Note: the PDK is modified. The flow below ran on ASAP7 with modified .lib files, in which the cells' delays, pin capacitances and power were randomly rescaled. The results are therefore not those of the original ASAP7. The other PDK files (.lef, .gds, wire RC) are unchanged.

`src/rtl/uart_tx_fifo_feeder.sv`:
```
// uart_tx_fifo_feeder: byte FIFO that hands one byte per frame to a UART TX
// serializer and issues a one-cycle start pulse for each frame.
//
// Ports:
//   clk                 sole clock, rising edge
//   rst_n               synchronous active-low reset
//   wr_en, wr_data      host write strobe and byte (one byte per cycle)
//   flush               empties the FIFO; a frame already started is unaffected
//   clr_overflow        clears the sticky overflow flag
//   cfg_channel_enable  channel enable shared with the serializer
//   is_transmitting     serializer busy flag
//   tx_byte             byte presented to the serializer, held until next pop
//   transmit            one-cycle start pulse to the serializer
//   fifo_full/empty     FIFO status, decoded from fifo_level
//   fifo_level          entries held, 0..DEPTH
//   overflow            sticky flag, set by a write while full
//   tx_busy             high while a frame is being handed off or in progress
module uart_tx_fifo_feeder #(
  parameter int unsigned DEPTH = 16,
  parameter int unsigned AW    = 4
) (
  input  logic          clk,
  input  logic          rst_n,
  input  logic          wr_en,
  input  logic [7:0]    wr_data,
  input  logic          flush,
  input  logic          clr_overflow,
  input  logic          cfg_channel_enable,
  input  logic          is_transmitting,
  output logic [7:0]    tx_byte,
  output logic          transmit,
  output logic          fifo_full,
  output logic          fifo_empty,
  output logic [AW:0]   fifo_level,
  output logic          overflow,
  output logic          tx_busy
);

  localparam int unsigned LW = AW + 1;

  typedef enum logic [1:0] {
    IDLE      = 2'd0,
    WAIT_BUSY = 2'd1,
    WAIT_DONE = 2'd2
  } state_t;

  state_t          state;
  state_t          state_nxt;
  logic            transmit_nxt;

  logic [7:0]      mem [DEPTH];
  logic [AW-1:0]   wr_ptr;
  logic [AW-1:0]   rd_ptr;

  logic            pop;
  logic            push;
  logic            drop;

  // Status decoded from the registered level counter
  assign fifo_full  = (fifo_level == LW'(DEPTH));
  assign fifo_empty = (fifo_level == '0);
  assign tx_busy    = (state != IDLE);

  // A pop frees a slot in the same cycle, so a write at full is accepted
  // when it coincides with a pop. Flush suppresses both.
  assign pop  = (state == IDLE) && !fifo_empty && cfg_channel_enable &&
                !is_transmitting && !flush;
  assign push = wr_en && !flush && (!fifo_full || pop);
  assign drop = wr_en && !flush && fifo_full && !pop;

  // Storage array; contents are don't-care after reset
  always_ff @(posedge clk) begin
    if (push) begin
      mem[wr_ptr] <= wr_data;
    end
  end

  // Pointers, level, overflow and the presented byte
  always_ff @(posedge clk) begin
    if (!rst_n) begin
      wr_ptr     <= '0;
      rd_ptr     <= '0;
      fifo_level <= '0;
      overflow   <= 1'b0;
      tx_byte    <= 8'h00;
    end else begin
      if (flush) begin
        wr_ptr     <= '0;
        rd_ptr     <= '0;
        fifo_level <= '0;
      end else begin
        if (push) begin
          wr_ptr <= wr_ptr + AW'(1);
        end
        if (pop) begin
          rd_ptr <= rd_ptr + AW'(1);
        end
        case ({push, pop})
          2'b10:   fifo_level <= fifo_level + LW'(1);
          2'b01:   fifo_level <= fifo_level - LW'(1);
          default: fifo_level <= fifo_level;
        endcase
      end

      // A dropped write wins over a coincident clear
      if (drop) begin
        overflow <= 1'b1;
      end else if (clr_overflow) begin
        overflow <= 1'b0;
      end

      if (pop) begin
        tx_byte <= mem[rd_ptr];
      end
    end
  end

  // FSM state and start-pulse register
  always_ff @(posedge clk) begin
    if (!rst_n) begin
      state    <= IDLE;
      transmit <= 1'b0;
    end else begin
      state    <= state_nxt;
      transmit <= transmit_nxt;
    end
  end

  // Next-state logic; the start pulse is only raised on the pop edge
  always_comb begin
    state_nxt    = state;
    transmit_nxt = 1'b0;
    case (state)
      IDLE: begin
        if (pop) begin
          state_nxt    = WAIT_BUSY;
          transmit_nxt = 1'b1;
        end
      end
      WAIT_BUSY: begin
        if (!cfg_channel_enable) begin
          state_nxt = IDLE;
        end else if (is_transmitting) begin
          state_nxt = WAIT_DONE;
        end
      end
      WAIT_DONE: begin
        if (!cfg_channel_enable || !is_transmitting) begin
          state_nxt = IDLE;
        end
      end
      default: begin
        state_nxt = IDLE;
      end
    endcase
  end

endmodule

```
`config.mk`:
```
export PLATFORM = asap7
export DESIGN_NAME = uart_tx_fifo_feeder
export DESIGN_NICKNAME = d
export VERILOG_FILES = /design/src/rtl/uart_tx_fifo_feeder.sv
export SDC_FILE = /design/constraint.sdc
export NUM_CORES = 1
export LEC_CHECK = 0
export ABC_CLOCK_PERIOD_IN_PS = 245
export BC_NLDM_LIB_FILES = /design/modified/asap7sc7p5t_AO_RVT_FF_nldm_211120.lib /design/modified/asap7sc7p5t_INVBUF_RVT_FF_nldm_220122.lib /design/modified/asap7sc7p5t_OA_RVT_FF_nldm_211120.lib /design/modified/asap7sc7p5t_SIMPLE_RVT_FF_nldm_211120.lib /design/modified/asap7sc7p5t_SEQ_RVT_FF_nldm_220123.lib
export CAP_MARGIN = 10
export CORE_ASPECT_RATIO = 1.4
export CORE_MARGIN = 1.5
export CORE_UTILIZATION = 65
export CORNER = BC
export CTS_BUF_LIST = BUFx8_ASAP7_75t_R
export DETAILED_ROUTE_END_ITERATION = 8
export DONT_BUFFER_PORTS = 1
export PLACE_DENSITY = 0.84
export RECOVER_POWER = 25
export SYNTH_ARGS = -nofsm -noshare
export SYNTH_HDL_FRONTEND = slang
export SYNTH_SLANG_ARGS = --single-unit
```
`constraint.sdc`:
```
# times in ps, capacitances in fF
create_clock -name clk -period 245 [get_ports clk]
set_input_delay 24.5 -clock clk [delete_from_list [all_inputs] [get_ports clk]]
set_output_delay 24.5 -clock clk [all_outputs]
set_load 2 [all_outputs]
```
`asap7_excerpts/config.mk`:
```
# Excerpt of asap7/config.mk
# A value set with ?= is a default, which the design's own settings replace.
export DONT_USE_CELLS          = *x1p*_ASAP7* *xp*_ASAP7*
export DONT_USE_CELLS          += SDF* ICG*
export PLACE_DENSITY ?= 0.60
export MIN_ROUTING_LAYER       ?= M2
export MIN_CLK_ROUTING_LAYER   ?= M4
export MAX_ROUTING_LAYER       ?= M7
```
`asap7_excerpts/tech.lef`:
```
# Excerpt of asap7/lef/asap7_tech_1x_201209.lef
LAYER M2
  TYPE ROUTING ;
  DIRECTION HORIZONTAL ;
  WIDTH 0.018 ;
  PITCH 0.045 0.036 ;
END M2
LAYER M3
  TYPE ROUTING ;
  DIRECTION VERTICAL ;
  PITCH 0.036 ;
  WIDTH 0.018 ;
END M3
LAYER M4
  TYPE ROUTING ;
  DIRECTION HORIZONTAL ;
  PITCH 0.048 ;
  WIDTH 0.024 ;
END M4
LAYER M5
  TYPE ROUTING ;
  DIRECTION VERTICAL ;
  PITCH 0.048 ;
  WIDTH 0.024 ;
END M5
LAYER M6
  TYPE ROUTING ;
  DIRECTION HORIZONTAL ;
  PITCH 0.064 ;
  WIDTH 0.032 ;
END M6
LAYER M7
  TYPE ROUTING ;
  DIRECTION VERTICAL ;
  PITCH 0.064 ;
  WIDTH 0.032 ;
  TYPE ROUTING ;
  DIRECTION VERTICAL ;
END M7
# Excerpt of asap7/lef/asap7sc7p5t_28_R_1x_220121a.lef
SITE asap7sc7p5t
  CLASS CORE ;
  SIZE 0.054 BY 0.270 ;
END asap7sc7p5t
```
`asap7_excerpts/setRC.tcl`:
```
# Excerpt of asap7/setRC.tcl
# kohm/um and fF/um, for estimates until the routed wires are extracted.
set_layer_rc -layer M2 -resistance 4.62311E-02 -capacitance 1.84542E-01
set_layer_rc -layer M3 -resistance 3.63251E-02 -capacitance 1.53955E-01
set_layer_rc -layer M4 -resistance 2.03083E-02 -capacitance 1.89434E-01
set_layer_rc -layer M5 -resistance 1.93005E-02 -capacitance 1.71593E-01
set_layer_rc -layer M6 -resistance 1.18619E-02 -capacitance 1.76146E-01
set_layer_rc -layer M7 -resistance 1.25311E-02 -capacitance 1.47030E-01
set_wire_rc -signal -resistance 3.23151E-02 -capacitance 1.73323E-01
set_wire_rc -clock -resistance 5.13971E-02 -capacitance 1.44549E-01
```
`asap7_excerpts/modified/cells.lib`:
```
/* modified .lib (not the original values) */
/* An excerpt, not the whole library; the values are the modified ones that the flow read. Cells:
   for some kinds of gate, the type with the most instances after synthesis (run 1). Some cells of
   the worst setup path after layout (run 1) are included. Delay tables are given for some arcs of
   that path, cut to the rows and columns near its slews and loads. Further tables are examples,
   with their first few index points only. All files have the units and conditions of the first.
   Other cells, attributes and tables are omitted. */
/* /design/modified/asap7sc7p5t_AO_RVT_FF_nldm_211120.lib (modified) */
library (asap7sc7p5t_AO_RVT_FF_nldm_211120) {
  delay_model : table_lookup;
  capacitive_load_unit (1,ff);
  leakage_power_unit : "1pW";
  time_unit : "1ps";
  voltage_unit : "1V";
  input_threshold_pct_fall : 50;
  input_threshold_pct_rise : 50;
  nom_voltage : 0.77;
  output_threshold_pct_fall : 50;
  output_threshold_pct_rise : 50;
  slew_lower_threshold_pct_fall : 10;
  slew_lower_threshold_pct_rise : 10;
  slew_upper_threshold_pct_fall : 90;
  slew_upper_threshold_pct_rise : 90;
  lu_table_template (delay_template_7x7_x1) {
    variable_1 : input_net_transition;
    variable_2 : total_output_net_capacitance;
  }
  cell (AO21x1_ASAP7_75t_R) {
    area : 0.08748;
    leakage_power () {
      value : 219.8;
    }
    pin (Y) {
      direction : output;
      function : "(A1 * A2) + (B)";
      max_capacitance : 46.08;
      timing () {
        related_pin : "A2";
        timing_sense : positive_unate;
        timing_type : combinational;
        cell_rise (delay_template_7x7_x1) {
          index_1 ("20, 40, 80, 160");
          index_2 ("0.72, 1.44");
          values ( \
            "16.581, 18.9967", \
            "19.3884, 21.7903", \
            "23.1835, 25.6298", \
            "27.8675, 30.5024" \
          );
        }
      }
    }
    pin (A1) {
      direction : input;
      capacitance : 0.465006;
    }
    pin (A2) {
      direction : input;
      capacitance : 0.47563;
    }
    pin (B) {
      direction : input;
      capacitance : 0.475847;
    }
  }
}
/* /design/modified/asap7sc7p5t_INVBUF_RVT_FF_nldm_220122.lib (modified) */
library (asap7sc7p5t_INVBUF_RVT_FF_nldm_211120) {
  lu_table_template (delay_template_7x7_x1) {
    variable_1 : input_net_transition;
    variable_2 : total_output_net_capacitance;
  }
  cell (BUFx2_ASAP7_75t_R) {
    area : 0.0729;
    leakage_power () {
      value : 131.338;
    }
    pin (Y) {
      direction : output;
      function : "A";
      max_capacitance : 92.16;
    }
    pin (A) {
      direction : input;
      capacitance : 0.588583;
    }
  }
  cell (BUFx3_ASAP7_75t_R) {
    area : 0.08748;
    pin (Y) {
      direction : output;
      function : "A";
      max_capacitance : 92.16;
      timing () {
        related_pin : "A";
        timing_sense : positive_unate;
        timing_type : combinational;
        cell_fall (delay_template_7x7_x1) {
          index_1 ("10, 20, 40, 80");
          index_2 ("11.52, 23.04, 46.08");
          values ( \
            "21.9936, 30.7199, 47.9086", \
            "24.9681, 33.6874, 50.8579", \
            "29.6983, 38.4589, 55.6385", \
            "36.3045, 45.1326, 62.3516" \
          );
        }
      }
    }
    pin (A) {
      direction : input;
      capacitance : 0.707383;
    }
  }
  cell (INVx1_ASAP7_75t_R) {
    area : 0.04374;
    leakage_power () {
      value : 73.7126;
    }
    pin (Y) {
      direction : output;
      function : "!A";
      max_capacitance : 46.08;
      timing () {
        related_pin : "A";
        timing_sense : negative_unate;
        timing_type : combinational;
        cell_rise (delay_template_7x7_x1) {
          index_1 ("5, 10");
          index_2 ("11.52, 23.04");
          values ( \
            "27.561, 52.324", \
            "28.921, 53.6126" \
          );
        }
      }
    }
    pin (A) {
      direction : input;
      capacitance : 0.560647;
    }
  }
}
/* /design/modified/asap7sc7p5t_OA_RVT_FF_nldm_211120.lib (modified) */
library (asap7sc7p5t_OA_RVT_FF_nldm_211120) {
  lu_table_template (delay_template_7x7_x1) {
    variable_1 : input_net_transition;
    variable_2 : total_output_net_capacitance;
  }
  power_lut_template (power_template_7x7_x1) {
    variable_1 : input_transition_time;
    variable_2 : total_output_net_capacitance;
  }
  cell (OA21x2_ASAP7_75t_R) {
    area : 0.10206;
    leakage_power () {
      value : 196.532;
    }
    pin (Y) {
      direction : output;
      function : "(A1 * B) + (A2 * B)";
      max_capacitance : 92.16;
      timing () {
        related_pin : "A1";
        timing_sense : positive_unate;
        timing_type : combinational;
        cell_rise (delay_template_7x7_x1) {
          index_1 ("5, 10, 20");
          index_2 ("1.44, 2.88, 5.76");
          values ( \
            "17.5159, 20.35, 25.2044", \
            "19.1526, 21.9873, 26.838", \
            "22.2906, 25.0961, 29.9369" \
          );
        }
      }
      internal_power () {
        related_pin : "B";
        when : "(!A1 * A2)";
        rise_power (power_template_7x7_x1) {
          index_1 ("5, 10");
          index_2 ("1.44, 2.88");
          values ( \
            "0.302907, 0.316925", \
            "0.294676, 0.307764" \
          );
        }
      }
    }
    pin (A1) {
      direction : input;
      capacitance : 0.457584;
    }
    pin (A2) {
      direction : input;
      capacitance : 0.479883;
    }
    pin (B) {
      direction : input;
      capacitance : 0.470878;
    }
  }
}
/* /design/modified/asap7sc7p5t_SIMPLE_RVT_FF_nldm_211120.lib (modified) */
library (asap7sc7p5t_SIMPLE_RVT_FF_nldm_250407) {
  lu_table_template (delay_template_7x7) {
    variable_1 : input_net_transition;
    variable_2 : total_output_net_capacitance;
  }
  power_lut_template (power_template_7x7) {
    variable_1 : input_transition_time;
    variable_2 : total_output_net_capacitance;
  }
  cell (AND2x2_ASAP7_75t_R) {
    area : 0.08748;
    cell_leakage_power : 130.687;
    leakage_power () {
      value : 130.687;
    }
    pin (Y) {
      direction : output;
      function : "(A * B)";
      max_capacitance : 92.16;
    }
    pin (A) {
      direction : input;
      capacitance : 0.458077;
    }
    pin (B) {
      direction : input;
      capacitance : 0.467379;
    }
  }
  cell (AND4x1_ASAP7_75t_R) {
    area : 0.10206;
    pin (Y) {
      direction : output;
      function : "(A * B * C * D)";
      max_capacitance : 46.08;
      timing () {
        related_pin : "A";
        timing_sense : positive_unate;
        timing_type : combinational;
        cell_rise (delay_template_7x7) {
          index_1 ("20, 40, 80");
          index_2 ("0.72, 1.44, 2.88");
          values ( \
            "18.6821, 21.0363, 24.986", \
            "21.7851, 24.1837, 28.2479", \
            "26.3371, 28.6981, 32.6808" \
          );
        }
      }
    }
    pin (A) {
      direction : input;
      capacitance : 0.532648;
    }
    pin (B) {
      direction : input;
      capacitance : 0.497226;
    }
    pin (C) {
      direction : input;
      capacitance : 0.49581;
    }
    pin (D) {
      direction : input;
      capacitance : 0.510345;
    }
  }
  cell (FAx1_ASAP7_75t_R) {
    area : 0.20412;
    cell_leakage_power : 305.403;
    leakage_power () {
      value : 305.403;
    }
    pin (CON) {
      direction : output;
      function : "(!A * !B) + (!A * !CI) + (!B * !CI)";
      max_capacitance : 46.08;
      timing () {
        related_pin : "A";
        timing_sense : negative_unate;
        timing_type : combinational;
        cell_rise (delay_template_7x7) {
          index_1 ("5, 10, 20");
          index_2 ("0.72, 1.44");
          values ( \
            "18.4004, 23.3521", \
            "20.1745, 25.1428", \
            "23.4199, 28.388" \
          );
        }
      }
    }
    pin (SN) {
      direction : output;
      function : "(A * B * !CI) + (A * !B * CI) + (!A * B * CI) + (!A * !B * !CI)";
      max_capacitance : 46.08;
    }
    pin (A) {
      direction : input;
      capacitance : 1.96155;
    }
    pin (B) {
      direction : input;
      capacitance : 2.1523;
    }
    pin (CI) {
      direction : input;
      capacitance : 1.58524;
    }
  }
  cell (NAND2x1_ASAP7_75t_R) {
    area : 0.08748;
    cell_leakage_power : 107.344;
    leakage_power () {
      value : 107.344;
    }
    pin (Y) {
      direction : output;
      function : "(!A) + (!B)";
      max_capacitance : 46.08;
      timing () {
        related_pin : "A";
        timing_sense : negative_unate;
        timing_type : combinational;
        cell_rise (delay_template_7x7) {
          index_1 ("40, 80, 160");
          index_2 ("2.88, 5.76, 11.52");
          values ( \
            "24.3821, 32.8202, 47.7613", \
            "32.984, 44.018, 61.5283", \
            "45.5599, 60.002, 83.1641" \
          );
        }
      }
      internal_power () {
        related_pin : "B";
        rise_power (power_template_7x7) {
          index_1 ("5, 10, 20");
          index_2 ("0.72, 1.44");
          values ( \
            "0.505034, 0.552166", \
            "0.460621, 0.501513", \
            "0.44492, 0.469383" \
          );
        }
      }
    }
    pin (A) {
      direction : input;
      capacitance : 0.863184;
    }
    pin (B) {
      direction : input;
      capacitance : 0.86444;
    }
  }
  cell (NOR2x1_ASAP7_75t_R) {
    area : 0.08748;
    cell_leakage_power : 83.4887;
    leakage_power () {
      value : 83.4887;
    }
    pin (Y) {
      direction : output;
      function : "(!A * !B)";
      max_capacitance : 46.08;
      timing () {
        related_pin : "A";
        timing_sense : negative_unate;
        timing_type : combinational;
        cell_rise (delay_template_7x7) {
          index_1 ("5, 10, 20");
          index_2 ("0.72, 1.44");
          values ( \
            "6.72714, 8.60009", \
            "7.93548, 9.86821", \
            "9.49221, 11.7966" \
          );
        }
      }
    }
    pin (A) {
      direction : input;
      capacitance : 0.762608;
    }
    pin (B) {
      direction : input;
      capacitance : 0.772933;
    }
  }
  cell (OR3x1_ASAP7_75t_R) {
    area : 0.08748;
    cell_leakage_power : 198.034;
    leakage_power () {
      value : 198.034;
    }
    pin (Y) {
      direction : output;
      function : "(A) + (B) + (C)";
      max_capacitance : 46.08;
      timing () {
        related_pin : "A";
        timing_sense : positive_unate;
        timing_type : combinational;
        cell_rise (delay_template_7x7) {
          index_1 ("5, 10, 20");
          index_2 ("0.72, 1.44");
          values ( \
            "9.58611, 11.5835", \
            "10.9365, 12.9364", \
            "12.7811, 14.8097" \
          );
        }
      }
    }
    pin (A) {
      direction : input;
      capacitance : 0.53603;
    }
    pin (B) {
      direction : input;
      capacitance : 0.502813;
    }
    pin (C) {
      direction : input;
      capacitance : 0.52994;
    }
  }
  cell (XNOR2x2_ASAP7_75t_R) {
    area : 0.16038;
    cell_leakage_power : 280.944;
    leakage_power () {
      value : 280.944;
    }
    pin (Y) {
      direction : output;
      function : "(A * B) + (!A * !B)";
      max_capacitance : 92.16;
      timing () {
        related_pin : "A";
        timing_sense : non_unate;
        timing_type : combinational;
        cell_rise (delay_template_7x7) {
          index_1 ("5, 10, 20");
          index_2 ("1.44, 2.88, 5.76");
          values ( \
            "21.5647, 23.9228, 28.1564", \
            "22.7663, 25.13, 29.3594", \
            "24.8694, 27.2301, 31.4704" \
          );
        }
      }
    }
    pin (A) {
      direction : input;
      capacitance : 1.01731;
    }
    pin (B) {
      direction : input;
      capacitance : 0.95348;
    }
  }
}
/* /design/modified/asap7sc7p5t_SEQ_RVT_FF_nldm_220123.lib (modified) */
library (asap7sc7p5t_SEQ_RVT_FF_nldm_220123) {
  lu_table_template (delay_template_7x7) {
    variable_1 : input_net_transition;
    variable_2 : total_output_net_capacitance;
  }
  power_lut_template (passive_power_template_7x1) {
    variable_1 : input_transition_time;
  }
  cell (DFFHQNx1_ASAP7_75t_R) {
    area : 0.2916;
    leakage_power () {
      value : 382.773;
    }
    pin (QN) {
      direction : output;
      function : "IQN";
      max_capacitance : 46.08;
      timing () {
        related_pin : "CLK";
        timing_sense : non_unate;
        timing_type : rising_edge;
        cell_rise (delay_template_7x7) {
          index_1 ("10, 20");
          index_2 ("1.44, 2.88, 5.76, 11.52");
          values ( \
            "31.2816, 35.6985, 43.0995, 56.0364", \
            "33.3923, 37.8033, 45.1889, 58.1141" \
          );
        }
      }
    }
    pin (CLK) {
      direction : input;
      capacitance : 0.433268;
      internal_power () {
        when : "(!D * !QN)";
        fall_power (passive_power_template_7x1) {
          index_1 ("5, 10");
          values ( \
            "1.2044, 1.19468" \
          );
        }
      }
    }
    pin (D) {
      direction : input;
      capacitance : 0.51572;
    }
    ff (IQN,IQNN) {
      clocked_on : "CLK";
      next_state : "!D";
    }
  }
}
```
The following results are with the modified .lib, not the original.
# Cells and area after synthesis (run 1), for the excerpt's cell types
[synth_cells_by_type] cell_type="DFFHQNx1" n=153 total_area_um2=44.615
[synth_cells_by_type] cell_type="NAND2x1" n=148 total_area_um2=12.947
[synth_cells_by_type] cell_type="OA21x2" n=99 total_area_um2=10.104
[synth_cells_by_type] cell_type="INVx1" n=92 total_area_um2=4.024
[synth_cells_by_type] cell_type="AO21x1" n=70 total_area_um2=6.124
[synth_cells_by_type] cell_type="BUFx2" n=57 total_area_um2=4.155
[synth_cells_by_type] cell_type="AND2x2" n=42 total_area_um2=3.674
[synth_cells_by_type] cell_type="OR3x1" n=22 total_area_um2=1.925
[synth_cells_by_type] cell_type="NOR2x1" n=5 total_area_um2=0.437
[synth_cells_by_type] cell_type="XNOR2x2" n=4 total_area_um2=0.642
[synth_cells_by_type] cell_type="BUFx3" n=3 total_area_um2=0.262
[synth_cells_by_type] cell_type="AND4x1" n=2 total_area_um2=0.204
[synth_cells_by_type] cell_type="FAx1" n=1 total_area_um2=0.204
[synth_cells_by_type] cell_type="types not in the excerpt (19)" n=150 total_area_um2=19.493
[synth_cells_by_type] cell_type="total" n=848 total_area_um2=108.811

# Slew, load and delay along the final worst setup path (run 1)
# With extracted wires. A load is pins plus wire; the timer also models wire resistance, so a delay can differ from the table's value at that load.
[layout_path_start] kind="register to register" launch_clock_arrival_ps=44.6
[layout_arcs] cell_type="DFFHQNx1" arc="CLK to QN" edge_in_out="rise to rise" wire_delay_in_ps=0.0 input_slew_ps=11.4 fanout=7 output_load_fF=4.89 cell_delay_ps=40.9
[layout_arcs] cell_type="AND4x1" arc="A to Y" edge_in_out="rise to rise" wire_delay_in_ps=0.6 input_slew_ps=31.4 fanout=1 output_load_fF=0.99 cell_delay_ps=21.3
[layout_arcs] cell_type="NAND2x1" arc="B to Y" edge_in_out="rise to fall" wire_delay_in_ps=0.1 input_slew_ps=10.0 fanout=2 output_load_fF=1.18 cell_delay_ps=7.2
[layout_arcs] cell_type="INVx1" arc="A to Y" edge_in_out="fall to rise" wire_delay_in_ps=0.0 input_slew_ps=9.8 fanout=16 output_load_fF=15.08 cell_delay_ps=35.6
[layout_arcs] cell_type="AOI211x1" arc="A1 to Y" edge_in_out="rise to fall" wire_delay_in_ps=1.2 input_slew_ps=79.0 fanout=1 output_load_fF=1.43 cell_delay_ps=26.2
[layout_arcs] cell_type="BUFx3" arc="A to Y" edge_in_out="fall to fall" wire_delay_in_ps=0.3 input_slew_ps=36.1 fanout=38 output_load_fF=24.45 cell_delay_ps=36.4
[layout_arcs] cell_type="NAND2x1" arc="A to Y" edge_in_out="fall to rise" wire_delay_in_ps=3.4 input_slew_ps=47.0 fanout=9 output_load_fF=5.25 cell_delay_ps=33.1
[layout_arcs] cell_type="AO21x1" arc="A2 to Y" edge_in_out="rise to rise" wire_delay_in_ps=0.2 input_slew_ps=42.7 fanout=1 output_load_fF=0.79 cell_delay_ps=19.8
[layout_capture] arrival_ps=271.1 t_required_ps=282.6 path_slack_ps=11.5

The following results are with the modified .lib, not the original.
==> flow_summary.toml, run 1 <==
[synthesis]
synth-seq-area-share_pct = 41.0
ys_types = 32
synthFlopType = "DFFHQNx1"
syn-cell-area_um2 = 109
syn_nets = 864
avgSynthCellArea_um2 = 0.128
synth_seq_cells = 153
netlist_top_cells_area = "DFFHQNx1 (41%), NAND2x1 (12%), OA21x2 (9.3%)"
yosys.area.top_type_share_pct = 41.0
ys_warn_count = 1
netlist_instances = 848
synthArstFlopShare_pct = 0
yosysTopAreaCell = "DFFHQNx1"

[detailed_routing]
drc_errors = 0
vias = 7093
drt_iter0_drc = 161
wire_per_inst_um = 2.16
drt-total-wl_um = 2070
vias_per_cell = 7.41
ant_nets = 0
firstDrtPassIters = 3

[setup_path]
start_kind = "flip-flop"
rrSetupSlack_ps = 11
r2r_end = "mem[15][2]"
crit_arrival_ps = 271
crit_family = "buffers and inverters"
crit_top_cell = "NAND2x1"
reg2regPathDepth = 7
critPathKind = "reg -> reg"
path_cells = "AND4x1 > NAND2x1 > INVx1 > AOI211x1 > BUFx3 > NAND2x1 > AO21x1"
crit_buf_inv = 2
required_ps = 283
r2r_start = "fifo_level[2]"
crit_path_end_kind = "flip-flop"
slowest_delay_ps = 41
crit_slowest_cell = "DFFHQNx1"
cp_max_fo = 38

[floorplan]
core_um2 = 165
dieArea_um2 = 255
die_h_um = 18.3
start_util_pct = 66.0
pin_count = 33
rows = 56
die_x_um = 13.9

[global_routing]
grt_pass1_wl_um = 3260
first_global_vias = 6531
grt_max_degree = 44
grt_usage_pct = 9.78
grt_overflow = 0

[pwr]
p_leak_uw = 0.153
switching_power_uw = 425
power.internal_uw = 2250
p_clk_share_pct = 27.6
switching_share_pct = 15.9
p_per_area_mw_per_mm2 = 23500
p_seq_share_pct = 63.1
irDropWorstVdd_v = 0.0113
p_comb_share_pct = 9.4

[timing]
worst_slack_ps = 11.5
timing.setup.tns_ps = 0
period_share_pct = 95.3
layout_min_cycle_time_ps = 234
hold_ws_ps = 2.71
final-max-slew-violation-count = 0
slew_headroom_pct = 65.5
tightest_slew_ps = 110
finClkSkew_ps = 3.54
setup_violations = 0
fmaxAchievable_ghz = 4.28
final-hold-violation-count = 0
rsz0062_at_grt = "false"

[worst_hold_path]
hp-class = "in -> reg"
hold_depth = 3
whs_endpoint = "fifo_level[2]"
min_from = "flush"

[run]
max_cap_violations = 0

[cts]
clk_latency_ps = 46
cts-root-buf = "BUFx8"
cts_tree = "done"
cts_made_buffers = 17
clock-sinks = 153
htree_num_levels = 4
postCtsSetupBuffers = 0
cts.path.max_buffers = 2
path_clk_slew_ps = 11

[cells_and_area]
design_area_um2 = 114
fin_nets = 848
drive_gt1_share_pct = 31.2
area_growth_pct = 4.45
antenna_cells = 0

[outcome]
outcome = "finished clean"

[placement]
place_congestion = 0.579
port_buffers = 0
hpwl_um = 1420
place_area_um2 = 108
place_ws_ps = 11.3
## cells by family (layout without fill, tap and decap cells)
| family | after synthesis | after routing | share of synthesized area [%] |
|---|---|---|---|
| simple gates | 279 | 279 | 23.1 |
| compound gates | 254 | 254 | 26.8 |
| buf+inv | 156 | 153 | 8.19 |
| flops | 153 | 153 | 41.0 |
| xor+xnor | 5 | 5 | 0.737 |
| fa+ha+maj | 1 | 1 | 0.188 |
## worst min-delay path, cell delays in order
cell	delay (ps)
INVx1	7
AND3x1	10
AO21x1	14
## power by group through the flow
stage,clock network (uW),logic (uW),registers [uW]
CTS,739,250,1690
global placement,0,227,1730
floorplan,0,226,1730
global route,766,259,1690
finish,737,250,1690
detailed placement,0,229,1730
## worst max-delay path by stage
| stage | from | to | slack [ps] | cells after the start |
|---|---|---|---|---|
| 2_1_floorplan | fifo_level[0] | fifo_level[4] | 11 | 9 |
| 3_3_place_gp | fifo_level[0] | fifo_level[4] | 18 | 8 |
| 3_5_place_dp | fifo_level[0] | fifo_level[4] | 11 | 8 |
| 4_1_cts | fifo_level[0] | fifo_level[4] | 16 | 8 |
| 5_1_grt | fifo_level[2] | mem[15][2] | 6 | 7 |
| 6_report | fifo_level[2] | mem[15][2] | 11 | 7 |
## per-layer routing
metal	vias up	wire length (um)	GRT usage, %
M1	2816	-	-
M2	3841	734	21.4
M3	402	1080	21.1
M4	34	216	2.52
M5	0	35	2.26
M6	0	0	0
M7	-	0	0
## what timing repair did
| item | in CTS | in global routing |
|---|---|---|
| endpoints found under the hold margin | 147 | 1 |
| resized for setup | 0 | 0 |
| hold buffers | 18 | 1 |
## flip-flops by register name (all words and copies together), names as in the netlist
name        cells
mem           128
overflow        1
fifo_level      5
state           2
wr_ptr          4
transmit        1
tx_byte         8
rd_ptr          4
## final cells by class
class                           count  area (um2)
Clock buffer                       19        3.32
Tap cell                          112        3.27
Timing Repair Buffer               28        2.14
Fill cell                         828        51.3
Sequential cell                   153        44.6
Multi-Input combinational cell    539        55.3
Clock inverter                     13       0.948
Inverter                           93        4.07
## stage by stage
| step | utilization (%) | cells | power (uW) |
|---|---|---|---|
| 6_report | 68.9 | 957 | 2670 |
| 2_1_floorplan | - | 848 | 1960 |
| 5_1_grt | 68.9 | 957 | 2710 |
| 3_3_place_gp | 65.5 | 906 | 1960 |
| 3_5_place_dp | 65.5 | 906 | 1960 |
| 4_1_cts | 68.9 | 956 | 2680 |
## synthesized netlist by cell type, drive strengths merged, types with 8 or more instances
cell type,instances
INV,93
NAND2,148
AO22,8
OR4,9
AOI221,16
AND3,39
AO211,12
OA211,42
BUF,63
OR3,22
DFFHQN,153
AND2,42
OA21,99
AO21,70
## placed cells by master, fill, tap and decap left out, drive strengths merged, types with 2 or more instances in the layout
master,count
AND3,39
INV,106
OR3,22
AND4,2
DFFHQN,153
OR4,9
NAND2,148
XNOR2,4
OR2,4
OA211,42
AO22,8
NOR2,5
OR5,3
AO211,12
BUF,47
OA21,99
AOI211,2
AND2,42
AO21,70
NOR3,2
AOI221,16
OAI21,4
AND5,2
Note: power is estimated with default switching activity, not from simulation.
==> run 2, diff against run 1 <==
SETUP_SLACK_MARGIN = 50.0   (was not set)
The following results are with the modified .lib, not the original.
==> run 2 against run 1 <==
Compared with the run above:
- clock power rose by 3%
- cell count up 2.3%
- non-clock buffer count increased by 19
- critical endpoint is now wr_ptr[2]
- sequential power about the same
==> flow_summary.toml, run 2 (synthesis gave the netlist of run 1 again) <==
[pwr]
irDropWorstVdd_v = 0.0110
finalPower_uw = 2690
p_leak_uw = 0.160
p_per_area_mw_per_mm2 = 23200

[floorplan]
rows = 56
pin_count = 33
core_um2 = 165
start_util_pct = 66.0
dieArea_um2 = 255
die_x_um = 13.9
die_h_um = 18.3

[cts]
cts_tree = "done"
path_clk_slew_ps = 12
cts-root-buf = "BUFx8"
cts.path.max_buffers = 2
clk_latency_ps = 46
cts_made_buffers = 17
clock-sinks = 153
htree_num_levels = 4

[detailed_routing]
firstDrtPassIters = 4
m2Wirelength_um = 771
drc_errors = 0
m3_length_um = 1150
m4_length_um = 213
top_layer_used = "M5"
drt-total-wl_um = 2180
ant_nets = 0
vias_per_cell = 7.48
wire_per_inst_um = 2.22
vias = 7319
drt_iter0_drc = 157

[outcome]
outcome = "finished clean"

[setup_path]
crit_arrival_ps = 257
r2r_start = "fifo_level[2]"
critPathKind = "reg -> reg"
crit_path_end_kind = "flip-flop"
cp_max_fo = 6
required_ps = 284
start_kind = "flip-flop"
worstSetupStartpoint = "fifo_level[2]"

[timing]
final-max-slew-violation-count = 0
final-hold-violation-count = 0
layout_min_cycle_time_ps = 218
period_share_pct = 89.0
finClkSkew_ps = 3.30
rsz0062_at_grt = "true"
worst_slack_ps = 26.9
tightest_slew_ps = 92.4
timing.setup.tns_ps = 0
fmaxAchievable_ghz = 4.59
setup_violations = 0
slew_headroom_pct = 71.1

[global_routing]
grt_overflow = 0
grt_usage_pct = 9.88
grt_pass1_wl_um = 3300
first_global_vias = 6575
grt_max_degree = 68

[cells_and_area]
reg_top3 = "mem (128), tx_byte (8), fifo_level (5)"
final_cell_mix = "DFFHQNx1 (150), NAND2x1 (144), OA21x2 (99)"
top_register = "mem"
final_cells = 979
area_growth_pct = 6.93
drive_gt1_share_pct = 34.0
largest_reg_flops = 128
design_area_um2 = 116
final_common_cell = "DFFHQNx1"
fin_nets = 870
antenna_cells = 0

[placement]
place_congestion = 0.586
port_buffers = 0
hpwl_um = 1410
place_ws_ps = 20.2
place_area_um2 = 108
dp.cells = 903

[run]
max_cap_violations = 0

[worst_hold_path]
hp-class = "in -> reg"
min_from = "wr_en"
==> run 2: changes by cell type in the layout (fill, tap and decap cells not counted), moves of 3 or more <==
| cell | before | now |
|---|---|---|
| NAND2x1 | 148 | 144 |
| BUFx3 | 7 | 13 |
| INVx6 | 0 | 7 |
| INVx3 | 6 | 2 |
| BUFx2 | 21 | 27 |
| NAND2x2 | 0 | 5 |
| DFFHQNx2 | 0 | 3 |
| DFFHQNx1 | 153 | 150 |
==> run 2: worst paths after layout <==
check | endpoint | slack, ps | cells after the start
max | wr_ptr[2] | 27 | 10
min | fifo_level[2] | 1 | 3
max reg2reg | wr_ptr[2] | 27 | 10
min reg2reg | mem[15][0] | 38 | 2
==> run 2: final cells by class <==
class                   instances  area (um2)
flip-flops and latches        153        44.7
clock buffers                  17        2.97
repair inverters                2      0.0875
repair buffers                 47        4.21
inverters                      93        4.08
clock inverters                15        1.49
multi-input cells             540        55.6
fillers                       767        48.6
well taps                     112        3.27
==> run 2: routing by layer <==
layer  vias to the layer above  GRT usage, %
M2                        3947          21.4
M3                         465          21.2
M7                           -             0
M4                          46          2.75
M6                           0             0
M5                           0          2.43
M1                        2861             -
==> run 2: worst max-delay path: stages (launching register included) <==
cell and delay [ps]:
DFFHQNx2 35, BUFx2 14, BUFx2 14, AND4x1 18, NAND2x1 12, INVx1 22
AOI211x1 18, BUFx3 21, BUFx12f 15, XNOR2x2 23, AND2x2 11
==> run 2: report_power, final <==
group	internal, uW	switching [uW]	leakage [uW]
combinational	178	74.6	0.0971
clock	400	356	0.00656
sequential	1660	29.7	0.0568
==> run 2: repair_timing <==
item,in CTS,in global routing
setup endpoints to repair,48,80
pin swaps,10,41
hold buffers,20,1
resized for setup,17,13
setup buffers,9,7
hold endpoints to repair,148,1
cloned,0,7
==> run 2: through the flow <==
step / hold WS (ps) / util (%)
2_1_floorplan: 23.9 / -
3_3_place_gp: 24.7 / 65.4
3_5_place_dp: 25.3 / 65.4
4_1_cts: 0.456 / 69.8
5_1_grt: 0.357 / 70.5
6_report: 0.991 / 70.5
==> run 3, diff against run 2 <==
ABC_CLOCK_PERIOD_IN_PS = 210   (was 245)
CAP_MARGIN = 20   (was 10)
GPL_TIMING_DRIVEN = 0   (was not set)
clock period = 210 ps   (was 245 ps; I/O delays follow)
The following results are with the modified .lib, not the original.
==> run 3 against run 2 <==
Compared with the run above:
- the run now ends with setup timing unresolved
- clock skew up 0.85 ps
- first-iteration DRC count decreased by 22%
- cell count increased by 9.7%
- critical endpoint is now fifo_level[4]
==> flow_summary.toml, run 3 (synthesis gave the netlist of run 1 again) <==
[outcome]
outcome = "finished, violations left"
violations = "setup timing"

[timing]
tightest_slew_ps = 49.8
fmaxAchievable_ghz = 4.69
final-max-slew-violation-count = 0
setup_violations = 1
final-hold-violation-count = 0
layout_min_cycle_time_ps = 213
rsz0062_at_grt = "true"
timing.setup.tns_ps = -3.01
hold_ws_ps = 2.95
worst_slack_ps = -3.01
slew_headroom_pct = 84.4
finClkSkew_ps = 4.15
period_share_pct = 101

[cells_and_area]
final_cell_mix = "DFFHQNx1 (151), OA21x2 (99), INVx1 (89)"
area_growth_pct = 21.0
reg_top3 = "mem (128), tx_byte (8), fifo_level (5)"
fin_nets = 965
drive_gt1_share_pct = 48.4
final_common_cell = "DFFHQNx1"
final_cells = 1074
top_register = "mem"
design_area_um2 = 132
largest_reg_flops = 128
antenna_cells = 0

[pwr]
irDropWorstVdd_v = 0.0164
finalPower_uw = 3250
p_leak_uw = 0.197
p_per_area_mw_per_mm2 = 24700

[detailed_routing]
wire_per_inst_um = 2.46
drt-total-wl_um = 2650
drc_errors = 0
m3_length_um = 1460
vias = 8160
drt_iter0_drc = 123
m2Wirelength_um = 838
m4_length_um = 256
ant_nets = 0
firstDrtPassIters = 4
vias_per_cell = 7.60

[cts]
cts.path.max_buffers = 2
clk_latency_ps = 47
cts_made_buffers = 17
htree_num_levels = 4
path_clk_slew_ps = 13
cts_tree = "done"
cts-root-buf = "BUFx8"
clock-sinks = 153

[setup_path]
critPathKind = "reg -> reg"
r2r_end = "fifo_level[4]"
required_ps = 249
crit_arrival_ps = 252
start_kind = "flip-flop"
reg2regPathDepth = 9
rrSetupSlack_ps = -3
cp_max_fo = 2
r2r_start = "fifo_level[1]"
crit_path_end_kind = "flip-flop"

[global_routing]
grt_usage_pct = 12.0
grt_pass1_wl_um = 3880
grt_overflow = 0
first_global_vias = 7430
grt_max_degree = 17

[placement]
place_area_um2 = 113
dp.cells = 960
place_congestion = 0.628
hpwl_um = 1720
port_buffers = 0

[worst_hold_path]
min_from = "wr_data[1]"
hold_depth = 2
whs_endpoint = "mem[10][1]"
hp-class = "in -> reg"

[floorplan]
rows = 56
start_util_pct = 66.0
die_x_um = 13.9
core_um2 = 165
dieArea_um2 = 255
pin_count = 33
die_h_um = 18.3

[run]
max_cap_violations = 0
-- run 3: cell count changes in the layout (fill, tap and decap cells not counted), sizes merged --
cell / change
NAND2: -1
INV: -5
BUF: +101
-- run 3: layout make-up --
class / count / area, um2
Clock buffer: 20 / 3.50
Timing Repair Buffer: 82 / 8.60
Fill cell: 664 / 33.2
Inverter: 93 / 4.18
Buffer: 63 / 6.98
Sequential cell: 153 / 44.6
Clock inverter: 12 / 1.12
Tap cell: 112 / 3.27
Multi-Input combinational cell: 539 / 59.4
-- run 3: report_power, final --
group	total, uW	switching [uW]	internal, uW
sequential	1980	46.4	1930
combinational	352	98.1	253
clock	923	404	519
total	3250	549	2700
-- run 3: repair_timing --
| item | CTS | global route |
|---|---|---|
| setup buffers | 28 | 7 |
| endpoints found under the setup margin | 150 | 152 |
| pin swaps | 24 | 38 |
| gates cloned | 14 | 6 |
| hold buffers | 24 | 3 |
| resized for setup | 69 | 90 |
| hold endpoints to repair | 55 | 5 |
-- run 3: metal layers --
metal / vias to the layer above / global-route usage [%] / part of all wire [%]
M1: 3050 / - / -
M5: 2 / 3.36 / 3.4
M6: 0 / 0 / 0
M4: 73 / 2.80 / 9.7
M7: - / 0 / 0
M2: 4455 / 23.8 / 32
M3: 580 / 27.6 / 55
-- run 3: metrics by stage --
step / utilization (%) / setup slack [ps]
after global placement: 68.8 / -17.8
after detailed placement: 68.8 / -22.7
after global routing: 79.9 / -6.68
after CTS: 76.4 / 4.20
after floorplan: - / -6.99
final: 79.9 / -3.01
-- run 3: worst max-delay path: stages, from the launching register on --
cell      delay, ps
DFFHQNx1         32
AND5x2           22
OR5x1            31
BUFx6f           15
NOR2x2            8
FAx1             21
OR2x2            21
OR4x1            26
NAND3x1          13
AND3x1           16
-- run 3: worst max-delay path by stage --
| stage | startpoint | end | slack [ps] | depth (start not counted) |
|---|---|---|---|---|
| finish | fifo_level[1] | fifo_level[4] | -3 | 9 |
| global route | fifo_level[1] | fifo_level[4] | -7 | 9 |
| CTS | fifo_level[1] | fifo_level[4] | 4 | 9 |
| detailed placement | fifo_level[2] | fifo_level[4] | -23 | 9 |
| global placement | fifo_level[2] | fifo_level[4] | -18 | 9 |
| floorplan | fifo_level[2] | fifo_level[4] | -7 | 9 |
